File: src/rtl/sync_fifo_pkg.sv
// Shared definitions for the single-clock flexible FIFO: read-mode constants
// and the threshold legality rule checked when the FIFO is elaborated.
package sync_fifo_pkg;

   localparam int FIFO_STD  = 0;  // registered read, data_valid pulses
   localparam int FIFO_FWFT = 1;  // first-word-fall-through, head word on data_out

   // Threshold legality: almost-full in 1..depth, almost-empty in 0..depth-1.
   function automatic bit thresh_ok(input int depth, input int afull, input int aempty);
      return (afull >= 1) && (afull <= depth) && (aempty >= 0) && (aempty <= depth - 1);
   endfunction

endpackage

File: src/rtl/fifo_mem_2p.sv
// Storage array for sync_fifo_flex: DEPTH x DATA_WIDTH, synchronous write,
// asynchronous read, no reset (contents are undefined until written).
module fifo_mem_2p #(
   parameter int DATA_WIDTH = 8,
   parameter int ADDR_WIDTH = 4
) (
   input  logic                  clk,
   input  logic                  we,
   input  logic [ADDR_WIDTH-1:0] waddr,
   input  logic [DATA_WIDTH-1:0] wdata,
   input  logic [ADDR_WIDTH-1:0] raddr,
   output logic [DATA_WIDTH-1:0] rdata
);

   localparam int DEPTH = 1 << ADDR_WIDTH;

   logic [DATA_WIDTH-1:0] mem [DEPTH];

   // Write port: one word per clock when enabled.
   always_ff @(posedge clk) begin
      if (we) mem[waddr] <= wdata;
   end

   assign rdata = mem[raddr];

endmodule

File: src/rtl/sync_fifo_flex.sv
// Single-clock FIFO with standard or first-word-fall-through read mode,
// programmable almost-full/almost-empty flags, fill level and sticky
// overflow/underflow errors. Capacity is DEPTH words in both modes; in FWFT
// mode the output register counts as one of those words.
//
// Request semantics: a write is accepted iff wr_en && !fifo_full, a read iff
// rd_en && !fifo_Mty, both judged on registered state at the clock edge (a
// read in the same cycle does not make room for a write while full). A
// request that is not accepted changes no data state and only sets the
// matching sticky error flag.
module sync_fifo_flex
   import sync_fifo_pkg::*;
#(
   parameter int DATA_WIDTH    = 8,
   parameter int ADDR_WIDTH    = 4,
   parameter int FWFT          = FIFO_STD,
   parameter int AFULL_THRESH  = (1 << ADDR_WIDTH) - 2,
   parameter int AEMPTY_THRESH = 2
) (
   input  logic                  clk,
   input  logic                  reset,
   input  logic                  wr_en,
   input  logic [DATA_WIDTH-1:0] data_in,
   input  logic                  rd_en,
   output logic [DATA_WIDTH-1:0] data_out,
   output logic                  data_valid,
   output logic                  fifo_full,
   output logic                  fifo_Mty,
   output logic                  fifo_afull,
   output logic                  fifo_aempty,
   output logic [ADDR_WIDTH:0]   fill_level,
   output logic                  overflow,
   output logic                  underflow,
   input  logic                  clr_err
);

   localparam int DEPTH = 1 << ADDR_WIDTH;
   localparam logic [ADDR_WIDTH:0] DEPTH_L  = (ADDR_WIDTH+1)'(DEPTH);
   localparam logic [ADDR_WIDTH:0] AFULL_L  = (ADDR_WIDTH+1)'(AFULL_THRESH);
   localparam logic [ADDR_WIDTH:0] AEMPTY_L = (ADDR_WIDTH+1)'(AEMPTY_THRESH);
   localparam logic [ADDR_WIDTH:0] ONE_L    = (ADDR_WIDTH+1)'(1);

   if (!thresh_ok(DEPTH, AFULL_THRESH, AEMPTY_THRESH)) begin : g_bad_thresh
      $error("sync_fifo_flex: AFULL_THRESH/AEMPTY_THRESH out of legal range");
   end
   if (FWFT != FIFO_STD && FWFT != FIFO_FWFT) begin : g_bad_mode
      $error("sync_fifo_flex: FWFT must be FIFO_STD or FIFO_FWFT");
   end

   // Pointers carry one extra wrap bit; memory uses the low ADDR_WIDTH bits.
   logic [ADDR_WIDTH:0]   wr_ptr, rd_ptr;
   logic [ADDR_WIDTH:0]   level_nxt;
   logic [DATA_WIDTH-1:0] mem_rdata;
   logic                  wr_acc, rd_acc;
   logic                  mem_we, rd_adv;
   logic                  out_load_mem, out_load_in, out_clear;

   assign wr_acc = wr_en && !fifo_full;
   assign rd_acc = rd_en && !fifo_Mty;

   // Route accepted requests to memory / output register and compute the next level.
   always_comb begin
      mem_we       = wr_acc;
      rd_adv       = rd_acc;
      out_load_mem = 1'b0;
      out_load_in  = 1'b0;
      out_clear    = 1'b0;
      if (FWFT == FIFO_FWFT) begin
         // The output register is refillable when empty or popped this cycle.
         // Memory head has priority; a write bypasses memory only when both
         // the output register and memory would otherwise be empty.
         out_load_mem = (!data_valid || rd_acc) && (wr_ptr != rd_ptr);
         out_load_in  = (!data_valid || rd_acc) && (wr_ptr == rd_ptr) && wr_acc;
         out_clear    = rd_acc && !out_load_mem && !out_load_in;
         mem_we       = wr_acc && !out_load_in;
         rd_adv       = out_load_mem;
      end
      level_nxt = fill_level;
      if (wr_acc && !rd_acc)      level_nxt = fill_level + ONE_L;
      else if (rd_acc && !wr_acc) level_nxt = fill_level - ONE_L;
   end

   fifo_mem_2p #(
      .DATA_WIDTH (DATA_WIDTH),
      .ADDR_WIDTH (ADDR_WIDTH)
   ) u_mem (
      .clk   (clk),
      .we    (mem_we),
      .waddr (wr_ptr[ADDR_WIDTH-1:0]),
      .wdata (data_in),
      .raddr (rd_ptr[ADDR_WIDTH-1:0]),
      .rdata (mem_rdata)
   );

   // Pointers, fill level and level-derived flags, all registered.
   always_ff @(posedge clk or posedge reset) begin
      if (reset) begin
         wr_ptr      <= '0;
         rd_ptr      <= '0;
         fill_level  <= '0;
         fifo_full   <= 1'b0;
         fifo_Mty    <= 1'b1;
         fifo_afull  <= 1'b0;
         fifo_aempty <= 1'b1;
      end else begin
         if (mem_we) wr_ptr <= wr_ptr + ONE_L;
         if (rd_adv) rd_ptr <= rd_ptr + ONE_L;
         fill_level  <= level_nxt;
         fifo_full   <= (level_nxt == DEPTH_L);
         fifo_Mty    <= (level_nxt == '0);
         fifo_afull  <= (level_nxt >= AFULL_L);
         fifo_aempty <= (level_nxt <= AEMPTY_L);
      end
   end

   // Output stage: registered read (standard) or head-word register (FWFT).
   always_ff @(posedge clk or posedge reset) begin
      if (reset) begin
         data_out   <= '0;
         data_valid <= 1'b0;
      end else if (FWFT == FIFO_FWFT) begin
         if (out_load_mem) begin
            data_out   <= mem_rdata;
            data_valid <= 1'b1;
         end else if (out_load_in) begin
            data_out   <= data_in;
            data_valid <= 1'b1;
         end else if (out_clear) begin
            data_valid <= 1'b0;
         end
      end else begin
         if (rd_acc) data_out <= mem_rdata;
         data_valid <= rd_acc;
      end
   end

   // Sticky error flags; a new error in the same cycle wins over clr_err.
   always_ff @(posedge clk or posedge reset) begin
      if (reset) begin
         overflow  <= 1'b0;
         underflow <= 1'b0;
      end else begin
         overflow  <= (wr_en && fifo_full) || (overflow && !clr_err);
         underflow <= (rd_en && fifo_Mty) || (underflow && !clr_err);
      end
   end

endmodule

File: config.mk
export PLATFORM = ihp-sg13g2
export DESIGN_NAME = sync_fifo_flex
export DESIGN_NICKNAME = d
export VERILOG_FILES = /design/src/rtl/sync_fifo_pkg.sv /design/src/rtl/fifo_mem_2p.sv /design/src/rtl/sync_fifo_flex.sv
export SDC_FILE = /design/constraint.sdc
export NUM_CORES = 1
export LEC_CHECK = 0
export ABC_AREA = 1
export BUFFER_PORTS_ARGS = -buffer_cell sg13g2_buf_2
export CAP_MARGIN = 20
export CORE_ASPECT_RATIO = 1.25
export CORE_MARGIN = 20
export CORE_UTILIZATION = 61
export DETAILED_ROUTE_END_ITERATION = 8
export PLACE_DENSITY = 0.82
export SLEW_MARGIN = 10
export SYNTH_ARGS = -nofsm -noshare
export SYNTH_HDL_FRONTEND = slang
export SYNTH_SLANG_ARGS = --single-unit
File: constraint.sdc
create_clock -name clk -period 1.3 [get_ports clk]
set_clock_uncertainty 0.05 [all_clocks]
set_input_delay 0.195 -clock clk [delete_from_list [all_inputs] [get_ports clk]]
set_output_delay 0.195 -clock clk [all_outputs]
set_load 0.02 [all_outputs]
After elaboration in Yosys (flattened, before gate mapping)
Memory sizes are Yosys's and may differ from the RTL's. A register that Yosys moved wholly into a read port is not among the register bits.
Index checks and enable logic that the tools add are counted.
{"block": "totals", "register_bits": 22, "mem_bits_rw": 128, "input_bits": 13, "out_inout_bits": 20, "elab_cells": 38, "mem_count": 1}
{"memory": "u_mem.mem", "depth": 16, "width": 8, "rd": 1, "rd_clocked_by_memory_dff": 1, "wr": 1, "line": "fifo_mem_2p.sv:17", "rtl": "logic [DATA_WIDTH-1:0] mem [DEPTH];"}
{"block": "classes", "n_addsub": 4, "order_cmp": 2, "eq_ne": 1, "muxes": 4, "reduce_logical": 16}
{"operator": "5-bit by 1-bit adder with 5-bit output, second input constant", "count": 3}
{"operator": "5-bit two-way mux", "count": 2}
{"operator": "1-bit logical AND", "count": 8}
{"operator": "5-bit == test, second input constant", "count": 1}
{"operator": "5-bit by 4-bit >= comparator with 1-bit output, second input constant", "count": 1}
{"operator": "5-bit by 2-bit <= comparator with 1-bit output, second input constant", "count": 1}
{"operator": "1-bit logical NOT", "count": 5}
{"operator": "5-bit logical NOT", "count": 1}
{"operator": "5-bit by 1-bit subtractor with 5-bit output, second input constant", "count": 1}
{"operator": "1-bit logical OR", "count": 2}
{"operator": "1-bit two-way mux", "count": 2}

Depth between registers and ports, before layout
Gate-level depths: netlist (run 1).
{"block": "logic_depth", "ltp_word": 7, "depth_mapped": 12, "ltp_nobuf": 11}

Modules after synthesis
Synthesis (run 1) repeated with hierarchy kept, for this count alone.
{"block": "hier_totals", "hier_cells": 900, "hier_area_um2": 14034.4}
{"module": "fifo_mem_2p", "instances": 1, "cells_per_inst": 782, "area_per_inst_um2": 11773.6, "seq_area_each_um2": 6270.6}
{"module": "sync_fifo_flex", "instances": 1, "cells_per_inst": 118, "area_per_inst_um2": 2260.7, "seq_area_each_um2": 1371.7}

Least setup slack after synthesis (run 1)
OpenSTA, ideal clock, no wires.
{"block": "synth_timing", "path_type": "flip-flop to flip-flop", "startpoint": "register fill_level[0]", "endpoint": "register fifo_Mty", "setup_ns": 0.121, "t_arrival_ns": 0.858, "required_ns": 1.129, "path_slack_ns": 0.271, "stages_incl_launch_ff": 10, "n_path_buf": 1, "synth_period_minus_slack_ns": 1.029, "path_cell_list": "dfrbpq_1 > buf_4 > xnor2_1 > nor2_1 > nor2_1 > nand2_1 > nor2_1 > nand2_1 > nor2_1 > nand2_1"}
{"block": "synth_via", "elab_chain_cells": 4, "elab_cells_between_ends": 5, "classes_between": "2 x add/sub; 2 x mux; 1 x reduce/logical"}
{"element": "start: declaration", "line": "sync_fifo_flex.sv:31", "rtl": "output logic [ADDR_WIDTH:0] fill_level,"}
{"element": "start signal: assignment", "line": "sync_fifo_flex.sv:108", "rtl": "fill_level <= level_nxt;"}
{"element": "5-bit by 1-bit subtractor with 5-bit output", "line": "sync_fifo_flex.sv:80", "rtl": "else if (rd_acc && !wr_acc) level_nxt = fill_level - ONE_L;"}
{"element": "5-bit two-way mux", "line": "sync_fifo_flex.sv:80"}
{"element": "5-bit two-way mux (*)", "line": "sync_fifo_flex.sv:79", "rtl": "if (wr_acc && !rd_acc) level_nxt = fill_level + ONE_L;"}
{"element": "net level_nxt[1]", "line": "sync_fifo_flex.sv:52", "rtl": "logic [ADDR_WIDTH:0] level_nxt;"}
{"element": "5-bit logical NOT (*)", "line": "sync_fifo_flex.sv:110", "rtl": "fifo_Mty <= (level_nxt == '0);"}
{"element": "end signal: assignment", "line": "sync_fifo_flex.sv:110"}
{"element": "end: declaration", "line": "sync_fifo_flex.sv:28", "rtl": "output logic fifo_Mty,"}
The timed path passes the listed nets; every way through them passes the cells marked *.
A chain may end at the register's enable or synchronous reset.

Worst setup path after layout (run 1)
{"block": "layout_timing", "startpoint": "input port wr_en", "endpoint": "memory u_mem.mem[9][5]"}
{"block": "layout_via", "elab_chain_cells": 3}
{"element": "start: declaration", "line": "sync_fifo_flex.sv:22", "rtl": "input logic wr_en,"}
{"element": "1-bit logical AND", "line": "sync_fifo_flex.sv:58", "rtl": "assign wr_acc = wr_en && !fifo_full;"}
{"element": "1-bit two-way mux", "line": "fifo_mem_2p.sv:21", "rtl": "if (we) mem[waddr] <= wdata;"}
{"element": "1-bit two-way mux (implied by the code)", "line": "fifo_mem_2p.sv:21"}
{"element": "end: declaration", "line": "fifo_mem_2p.sv:17"}
Every way passes these cells.

==> results of run 1 <==
logic make-up after synthesis:
| logic type | count (synthesis) | share of synthesized area |
|---|---|---|
| buffers and inverters | 102 | 0.0643 |
| xor gates and xnor gates | 14 | 0.0146 |
| other | 1 | 0.000522 |
| AOI/OAI and AO/OA | 140 | 0.0913 |
| and+or+nand+nor | 483 | 0.280 |
| DFF | 156 | 0.549 |
worst max-delay path, delay by kind of cell:
family	cells	cell delay, ns
buffers and inverters	5	0.74
AND/OR/NAND/NOR	4	0.38
AO/OA/AOI/OAI	1	0.12
stage by stage:
step	std cells	setup WS (ns)	cell area [sq um]	power [W]
after floorplan	1023	0.271	14800	0.0141
after global placement	1100	0.0174	15500	0.0159
after detailed placement	1100	0.00982	15500	0.0161
after CTS	1157	0.0195	17100	0.0215
after global routing	1162	-0.0426	17200	0.0227
final	1162	0.0523	17200	0.0217
routing by layer:
layer | routed length, um | up-vias | track usage
Metal1 | - | 3413 | -
Metal2 | 15300 | 3081 | 0.281
Metal3 | 11600 | 289 | 0.152
Metal4 | 2110 | 6 | 0.00619
Metal5 | 27 | - | 0
where the power goes:
group / switching, W / internal (W)
clock: 0.00164 / 0.00365
sequential: 0.000898 / 0.00956
combinational: 0.00346 / 0.00250
flip-flops by register name, indices dropped and copies added (netlist names), 4 cells and up:
| signal | flops |
|---|---|
| data_out | 8 |
| wr_ptr | 4 |
| rd_ptr | 4 |
| fill_level | 5 |
| u_mem.mem | 128 |
cell usage after synthesis, drive strengths merged:
master  count  area share
nand3      99       0.065
xor2        1      0.0010
dfrbpq    156        0.55
tiehi       1     0.00052
nand2b     53       0.035
buf        61       0.048
inv        41       0.017
nor2       42       0.023
a21oi       9      0.0059
nand2     262        0.14
nor3        3      0.0020
o21ai     131       0.085
nor2b      24       0.016
xnor2      13       0.014
what timing repair did:
action                                  in CTS  in global routing
setup buffers                                1                  5
cloned                                       0                  0
endpoints found under the hold margin        3                  0
resized for setup                            1                 17
endpoints found under the setup margin       6                 53
hold buffers                                 3                  0
pin swaps                                    1                  8
path summary, 6_finish.rpt:
check,start,endpoint,slack [ns],depth (start not counted)
max in group asynchronous,reset,data_out[6]$_DFFE_PP0P_,0.78,3
worst min register to register,u_mem.mem[2][3]$_DFFE_PP_,u_mem.mem[2][3]$_DFFE_PP_,0.24,2
worst max-delay path,wr_en,u_mem.mem[9][5]$_DFFE_PP_,0.05,10
worst min-delay path,rd_en,rd_ptr[0]$_DFFE_PP0P_,0.07,3
min in group asynchronous,reset,data_out[4]$_DFFE_PP0P_,0.13,2
worst max register to register,rd_ptr[0]$_DFFE_PP0P_,data_out[3]$_DFFE_PP0P_,0.05,9
cell type report:
cell class	count	area, sq um	area share
clock buffer	49	1500	0.0873
clock inverter	4	21.8	0.00126
inverter	41	240	0.0139
multi-input combinational	637	5380	0.312
sequential	156	7640	0.443
tie	128	929	0.0539
timing repair buffer	147	1520	0.0882
==> impl_metrics.py, run 1 <==
metrics = {
    "floorplan": {
        "die_height_um": 209,
        "core_sq_um": 21900,
        "pin_count": 33,
        "initial_core_util": 0.635,
        "row_count": 43,
        "die_area_sq_um": 36600,
        "die_w_um": 175,
        "nWellTaps": 0,
    },
    "timing": {
        "finalSetupViolCount": 0,
        "finalSetupTns_ns": 0,
        "max_freq_ghz": 0.801,
        "slew_viol_final": 0,
        "slew_headroom": 0.885,
        "period_needed_ns": 1.25,
        "rsz0062_at_grt": "true",
        "hold_violations": 0,
        "drv_fanout": 1,
        "tightest_slew_ns": 0.287,
        "fin_crit_sh": 0.960,
        "fin_hold_ws_ns": 0.0720,
    },
    "setup_path": {
        "cp.arrival_ns": 1.43,
        "slowest_stage": "dlygate4sd3_1",
        "timing.critical_path.from_type": "primary input",
        "slowest_delay_ns": 0.34,
        "required_ns": 1.48,
        "critPathKind": "primary input to flop",
        "path_cells": "dlygate4sd3_1 -> buf_2 -> inv_4 -> nor2_2 -> nand2_2 -> nor2_2 -> buf_8 -> nand2_2 -> buf_1 -> o21ai_1",
        "crit_path_max_fanout": 8,
        "end_kind": "flop",
    },
    "logic_synthesis": {
        "synth.avg_cell_area_sq_um": 15.5,
        "synth-warning-count": 1,
        "synth-seq-area-share": 0.549,
        "synthCells": 896,
        "synth_area_sq_um": 13900,
        "synth_cell_types": 21,
        "ys_ff_latch": 156,
    },
    "global_route": {
        "grt_pass1_vias": 6493,
        "gr-total-overflow": 0,
        "antenna_found_initial": 0,
        "grt_max_degree": 17,
        "grt_use_total": 0.106,
        "grt_pass1_wl_um": 44100,
    },
    "cts": {
        "cts_tree": "built",
        "clk_latency_ns": 0.37,
        "clock-root-buffer": "buf_8",
        "cts_buffers": 49,
        "clk_pin_slew_ns": 0.03,
        "cts_buffer_depth": 3,
        "cts.htree.levels": 5,
        "cts_sinks": 156,
    },
    "place": {
        "port_buffers": 32,
        "dpl.hpwl_um": 21200,
        "place_congestion": 0.484,
    },
    "drt": {
        "drcViolationCount": 0,
        "viasPerCell": 5.84,
        "routed_wl_um": 29000,
        "wl_per_cell_um": 25.0,
        "firstDrtPassIters": 4,
        "drt_iter0_markers": 419,
        "vias": 6789,
        "postRouteAntennaNets": 0,
    },
    "finish": {
        "layout_commonest_cell": "nand2_1",
        "nets": 1173,
        "drive_gt1_frac": 0.142,
        "mostFrequentLayoutCells": "nand2_1 (248), dfrbpq_1 (155), o21ai_1 (131), tiehi (128), nand3_1 (99)",
        "fin_util": 0.786,
        "antenna_cells": 0,
        "area_delta_synth_final_pct": 23.9,
        "fillers": 920,
    },
    "power": {
        "cellPowerDensity_nw_per_um2": 1260,
        "ir_worst_vdd_mv": 25.5,
        "leakage_nw": 419,
    },
    "run_status": {
        "violations": "fanout limit",
        "status": "finished, violations left",
    },
    "run": {
        "drv_cap": 0,
    },
    "worst_hold_path": {
        "hp-class": "primary input to flop",
    },
}
Note: power is estimated with default switching activity, not from simulation.
==> run 2: changes to the inputs <==
--- a/config.mk
+++ b/config.mk
@@ -6,13 +6,14 @@
 export NUM_CORES = 1
 export LEC_CHECK = 0
 export ABC_AREA = 1
+export ABC_CLOCK_PERIOD_IN_PS = 1520
 export BUFFER_PORTS_ARGS = -buffer_cell sg13g2_buf_2
 export CAP_MARGIN = 20
 export CORE_ASPECT_RATIO = 1.25
 export CORE_MARGIN = 20
-export CORE_UTILIZATION = 61
+export CORE_UTILIZATION = 65
 export DETAILED_ROUTE_END_ITERATION = 8
-export PLACE_DENSITY = 0.82
+export PLACE_DENSITY = 0.87
 export SLEW_MARGIN = 10
 export SYNTH_ARGS = -nofsm -noshare
 export SYNTH_HDL_FRONTEND = slang
==> constraint.sdc (replaced) <==
create_clock -name clk -period 1.52 [get_ports clk]
set_clock_uncertainty 0.05 [all_clocks]
set_input_delay 0.228 -clock clk [delete_from_list [all_inputs] [get_ports clk]]
set_output_delay 0.228 -clock clk [all_outputs]
set_load 0.02 [all_outputs]
==> run 2 against run 1 <==
  * The run still ends with fanout limit unresolved
  * First-iteration DRC count is 41% higher
  * Clock-buffer cell count stayed put
  * Final area is 2.6% lower
  * Hold slack worse by 0.034 ns
  * Setup slack better by 0.045 ns
  * Utilization is 2.4 points higher
  * Total power is 16% lower
  * Sequential share of layout area is 1.2 points higher
  * Sequential cell count stayed put
  * Combinational power is 19% lower
  * Via count is 2.2% higher
  * Routed wire length is 0.68% lower
  * Largest power group unchanged
  * Highest routed layer unchanged
==> impl_metrics.py, run 2 (synthesized netlist as in run 1, its figures left out) <==
metrics = {
    "setup_path": {
        "r2r-start": "rd_ptr[0]$_DFFE_PP0P_",
        "cp.arrival_ns": 1.59,
        "cp-startpoint": "wr_en",
        "critPathKind": "primary input to flop",
        "end_kind": "flop",
        "timing.critical_path.from_type": "primary input",
        "required_ns": 1.69,
        "crit_path_max_fanout": 7,
    },
    "run_status": {
        "status": "finished, violations left",
        "violations": "fanout limit",
    },
    "finish": {
        "area_delta_synth_final_pct": 20.7,
        "fin_util": 0.810,
        "antenna_cells": 0,
        "drive_gt1_frac": 0.104,
        "nets": 1156,
        "layout_commonest_cell": "nand2_1",
        "largest_reg_flops": 128,
        "top_register": "u_mem.mem",
        "mostFrequentLayoutCells": "nand2_1 (249), dfrbpq_1 (156), o21ai_1 (131), tiehi (128), nand3_1 (99)",
        "stdcell_area_sq_um": 16800,
        "reg.largest.list": "u_mem.mem: 128 flops, data_out: 8 flops, fill_level: 5 flops",
    },
    "global_route": {
        "grt_max_degree": 17,
        "grt_use_total": 0.113,
        "grt_pass1_wl_um": 44400,
        "grt_pass1_vias": 6558,
        "gr-total-overflow": 0,
        "antenna_found_initial": 0,
    },
    "run": {
        "drv_cap": 0,
    },
    "timing": {
        "rsz0062_at_grt": "false",
        "max_freq_ghz": 0.703,
        "tightest_slew_ns": 0.294,
        "period_needed_ns": 1.42,
        "slew_viol_final": 0,
        "drv_fanout": 1,
        "fin_crit_sh": 0.936,
        "finalSetupTns_ns": 0,
        "hold_violations": 0,
        "finalSetupViolCount": 0,
        "fin_hold_ws_ns": 0.0375,
        "slew_headroom": 0.883,
    },
    "place": {
        "port_buffers": 32,
        "dpl.hpwl_um": 20600,
        "place_congestion": 0.519,
        "placed_cell_area_sq_um": 15200,
    },
    "power": {
        "ir_worst_vdd_mv": 47.4,
        "cellPowerDensity_nw_per_um2": 1090,
        "leakage_nw": 374,
    },
    "cts": {
        "cts_buffer_depth": 3,
        "clk_latency_ns": 0.37,
        "cts_tree": "built",
        "cts_buffers": 49,
        "clock-root-buffer": "buf_8",
        "cts.htree.levels": 5,
        "cts_sinks": 156,
        "ctsResizeCount": 0,
        "clk_pin_slew_ns": 0.03,
    },
    "drt": {
        "routed_wl_um": 28800,
        "wl_per_cell_um": 25.2,
        "firstDrtPassIters": 5,
        "vias": 6937,
        "postRouteAntennaNets": 0,
        "drt_iter0_markers": 589,
        "viasPerCell": 6.06,
        "drcViolationCount": 0,
    },
    "worst_hold_path": {
        "holdCritStartpoint": "data_in[3]",
        "hp-class": "primary input to flop",
    },
    "floorplan": {
        "initial_core_util": 0.671,
        "row_count": 42,
        "pin_count": 33,
        "die_height_um": 204,
        "core_sq_um": 20700,
        "nWellTaps": 0,
        "die_w_um": 171,
        "die_area_sq_um": 34800,
    },
}
## run 2: power breakdown
part | internal, W | switching [W]
Sequential | 0.00817 | 0.000742
Clock | 0.00313 | 0.00141
Combinational | 0.00184 | 0.00298
## run 2: routing by layer
layer / GRT usage / vias up / wire length (um)
Metal5: 0 / - / 18
Metal4: 0.0152 / 4 / 2780
Metal3: 0.163 / 363 / 11700
Metal1: - / 3391 / -
Metal2: 0.291 / 3179 / 14400
## run 2: path summary, 6_finish.rpt
path,endpoint,slack [ns],cells after the start
worst max-delay path,u_mem.mem[7][7]$_DFFE_PP_,0.1,9
worst min-delay path,u_mem.mem[9][3]$_DFFE_PP_,0.04,3
worst max register to register,data_out[3]$_DFFE_PP0P_,0.12,10
worst min register to register,u_mem.mem[12][4]$_DFFE_PP_,0.24,2
max in group asynchronous,fifo_aempty$_DFF_PP1_,0.97,3
min in group asynchronous,data_valid$_DFF_PP0_,0.15,2
## run 2: final cells by class
class,count,area [sq um]
clock inverter,4,21.8
multi-input combinational,637,5370
timing repair buffer,130,1090
fill,778,3940
inverter,41,232
sequential,156,7640
tie,128,929
clock buffer,49,1500
## run 2: through the flow
step | instances | power [W] | setup slack (ns)
3_5_place_dp | 1089 | 0.0135 | 0.153
2_1_floorplan | 1023 | 0.0121 | 0.491
4_1_cts | 1145 | 0.0182 | 0.125
6_report | 1145 | 0.0183 | 0.0971
5_1_grt | 1145 | 0.0191 | 0.0205
3_3_place_gp | 1089 | 0.0134 | 0.220
## run 2: repair_timing
| item | in CTS | in global routing |
|---|---|---|
| setup buffers | 0 | 0 |
| hold endpoints to repair | 2 | 0 |
| hold buffers | 3 | 0 |
## run 2: critical path, stage by stage
cell and delay, ns:
dlygate4sd3_1 0.35, buf_2 0.09, inv_4 0.03, nor2_2 0.08
nand2_2 0.11, nor2_2 0.22, nand2_2 0.19, buf_1 0.16
o21ai_1 0.14
==> run 3: changes to the inputs <==
--- a/config.mk
+++ b/config.mk
@@ -5,7 +5,6 @@
 export SDC_FILE = /design/constraint.sdc
 export NUM_CORES = 1
 export LEC_CHECK = 0
-export ABC_AREA = 1
 export ABC_CLOCK_PERIOD_IN_PS = 1520
 export BUFFER_PORTS_ARGS = -buffer_cell sg13g2_buf_2
 export CAP_MARGIN = 20
@@ -13,6 +12,7 @@
 export CORE_MARGIN = 20
 export CORE_UTILIZATION = 65
 export DETAILED_ROUTE_END_ITERATION = 8
+export GPL_TIMING_DRIVEN = 0
 export PLACE_DENSITY = 0.87
 export SLEW_MARGIN = 10
 export SYNTH_ARGS = -nofsm -noshare
==> run 3 against run 2 <==
  * The run still ends with fanout limit unresolved
  * Final area shrank 2.8%
  * Combinational power is essentially flat
  * Area after synthesis shrank 3.8%
  * Final cell count shrank 33%
  * Hold slack lost 0.013 ns
  * Critical path depth shrank 1
  * Utilization grew 1.2 points
  * Sequential power shrank 0.9%
  * Die area shrank 3.0%
  * Maximum frequency shrank 3.8%
  * Register-to-register slack lost 0.08 ns
  * Critical endpoint is now data_out[5]$_DFFE_PP0P_
  * Highest routed layer unchanged
==> impl_metrics.py, run 3 <==
metrics = {
    "power": {
        "ir_worst_vdd_mv": 26.7,
        "cellPowerDensity_nw_per_um2": 1110,
        "leakage_nw": 371,
    },
    "timing": {
        "period_needed_ns": 1.48,
        "slew_viol_final": 0,
        "max_freq_ghz": 0.676,
        "fin_crit_sh": 0.973,
        "finalSetupViolCount": 0,
        "drv_fanout": 1,
        "slew_headroom": 0.871,
        "setup_ws_ns": 0.0414,
        "fin_hold_ws_ns": 0.0246,
        "tightest_slew_ns": 0.324,
        "hold_violations": 0,
    },
    "run_status": {
        "violations": "fanout limit",
        "status": "finished, violations left",
    },
    "logic_synthesis": {
        "synth_ff_type": "dfrbpq_1",
        "synth_compound_area_frac": 0.0226,
        "synth_cell_types": 35,
        "synth-seq-area-share": 0.571,
        "synth_comb_area_leader": "multiplexers",
        "synth_area_leader_cell": "dfrbpq_1",
        "ys_ff_latch": 156,
        "synth_area_sq_um": 13400,
        "synth-simple-area-share": 0.0591,
        "synth_area_leaders": "dfrbpq_1 (57%), mux2_1 (19%), mux4_1 (8.3%)",
        "synth-warning-count": 1,
        "synth_common_cells": "dfrbpq_1 (156), mux2_1 (143), mux4_1 (29), nor2_1 (29), buf_1 (18)",
        "synthMuxAreaShare": 0.276,
        "post-synth-top-count-cell": "dfrbpq_1",
        "synth.top_cell.area_share": 0.571,
        "yosys.area_share.xor_xnor": 0.0130,
        "synthCells": 527,
        "synth.avg_cell_area_sq_um": 25.4,
    },
    "drt": {
        "vias": 4945,
        "viasPerCell": 6.49,
        "wl_per_cell_um": 34.0,
        "drcViolationCount": 0,
        "postRouteAntennaNets": 0,
        "firstDrtPassIters": 4,
        "wl_metal2_um": 13500,
        "routed_wl_um": 25900,
        "drt_iter0_markers": 268,
        "wl_metal4_um": 2160,
        "wl_metal3_um": 10200,
    },
    "setup_path": {
        "cp.arrival_ns": 1.67,
        "critPathKind": "flop to flop",
        "crit_path_max_fanout": 8,
        "slowest_delay_ns": 0.25,
        "r2r-start": "rd_ptr[1]$_DFFE_PP0P_",
        "required_ns": 1.71,
        "slowest_stage": "mux4_1",
        "crit_top_cell": "buf_4",
        "cp-startpoint": "rd_ptr[1]$_DFFE_PP0P_",
        "end_kind": "flop",
        "timing.critical_path.from_type": "flop",
        "path_cells": "buf_2 -> buf_8 -> buf_4 -> buf_4 -> buf_4 -> mux4_1 -> a21oi_1 -> o21ai_1",
    },
    "floorplan": {
        "die_w_um": 168,
        "core_sq_um": 19900,
        "initial_core_util": 0.674,
        "row_count": 41,
        "die_area_sq_um": 33700,
        "pin_count": 33,
        "die_height_um": 200,
        "nWellTaps": 0,
    },
    "finish": {
        "largest_reg_flops": 128,
        "area_delta_synth_final_pct": 22.0,
        "reg.largest.list": "u_mem.mem: 128 flops, data_out: 8 flops, fill_level: 5 flops",
        "mostFrequentLayoutCells": "dfrbpq_1 (156), mux2_1 (143), tiehi (128), buf_8 (44), buf_2 (43)",
        "layout_commonest_cell": "dfrbpq_1",
        "drive_gt1_frac": 0.173,
        "top_register": "u_mem.mem",
        "layout.cells.non_filler": 762,
        "fin_util": 0.822,
        "antenna_cells": 0,
        "nets": 773,
        "fillers": 622,
    },
    "cts": {
        "cts_buffers": 49,
        "cts.htree.levels": 5,
        "cts_tree": "built",
        "cts_buffer_depth": 3,
        "clk_pin_slew_ns": 0.03,
        "clock-root-buffer": "buf_8",
        "cts_sinks": 156,
        "cts_hold_buf": 0,
        "clk_latency_ns": 0.37,
    },
    "place": {
        "pre_cts_slack_ns": -0.406,
        "place_congestion": 0.481,
        "port_buffers": 24,
        "placed_cells": 703,
        "dpl.hpwl_um": 17100,
    },
    "worst_hold_path": {
        "hp-class": "primary input to flop",
        "holdCritStartpoint": "wr_en",
    },
    "global_route": {
        "antenna_found_initial": 0,
        "grt_pass1_vias": 4991,
        "gr-total-overflow": 0,
        "grt_use_total": 0.105,
        "grt_pass1_wl_um": 38300,
        "grt_max_degree": 17,
    },
    "run": {
        "drv_cap": 0,
    },
}
## run 3: area by class of cell
cell class                      instances  area [sq um]  share of cell area
Sequential cell                       156          7640               0.468
Multi-Input combinational cell        303          4970               0.304
Clock buffer                           49          1500              0.0921
Tie cell                              128           929              0.0569
Buffer                                 55           691              0.0423
Timing Repair Buffer                   55           495              0.0303
Inverter                               12          72.6             0.00444
Clock inverter                          4          21.8             0.00133
## run 3: path summary, 6_finish.rpt
check                                     endpoint  slack, ns  cells after the start
setup / recovery           data_out[5]$_DFFE_PP0P_       0.04                      8
hold / removal                  overflow$_DFF_PP0_       0.02                      3
setup reg to reg           data_out[5]$_DFFE_PP0P_       0.04                      8
hold reg to reg                 overflow$_DFF_PP0_       0.25                      2
max in group asynchronous    wr_ptr[1]$_DFFE_PP0P_       0.80                      4
min in group asynchronous    wr_ptr[2]$_DFFE_PP0P_       0.26                      3
## run 3: cells by family (layout without fill, tap and decap cells)
| kind of cell | count (synthesis) | after routing |
|---|---|---|
| XOR/XNOR | 12 | 12 |
| multiplexers | 172 | 172 |
| other | 1 | 128 |
| AO/OA/AOI/OAI | 32 | 32 |
| buffers and inverters | 67 | 175 |
| flip-flops | 156 | 156 |
| AND/OR/NAND/NOR | 87 | 87 |
## run 3: critical path: cells and delay by family, from the launching register on
kind            cells  cell delay [ns]
compound gates      2             0.21
buf+inv             5             0.68
mux                 1             0.25
flops               1             0.17
## run 3: timing repair
| action | 4_1_cts | 5_1_grt |
|---|---|---|
| setup buffers | 3 | 3 |
| pin swaps | 0 | 1 |
| endpoints found under the setup margin | 11 | 10 |
| resized for setup | 10 | 5 |
## run 3: report_power, final
group	internal, W	switching [W]
Combinational	0.00281	0.00203
Sequential	0.00815	0.000686
Clock	0.00312	0.00137
## run 3: per-stage QoR
stage	TNS [ns]	total power, W	instance area [sq um]
2_1_floorplan	0	0.0122	14300
3_3_place_gp	0	0.0132	14500
3_5_place_dp	-2.69	0.0135	14700
4_1_cts	0	0.0181	16300
5_1_grt	-0.0233	0.0187	16300
6_report	0	0.0182	16300
## run 3: layer usage
layer	global-route usage	up-vias	part of all wire
Metal1	-	2373	-
Metal2	0.283	2337	0.52
Metal3	0.149	231	0.39
Metal4	0.00536	4	0.083
Metal5	0	-	0.0014
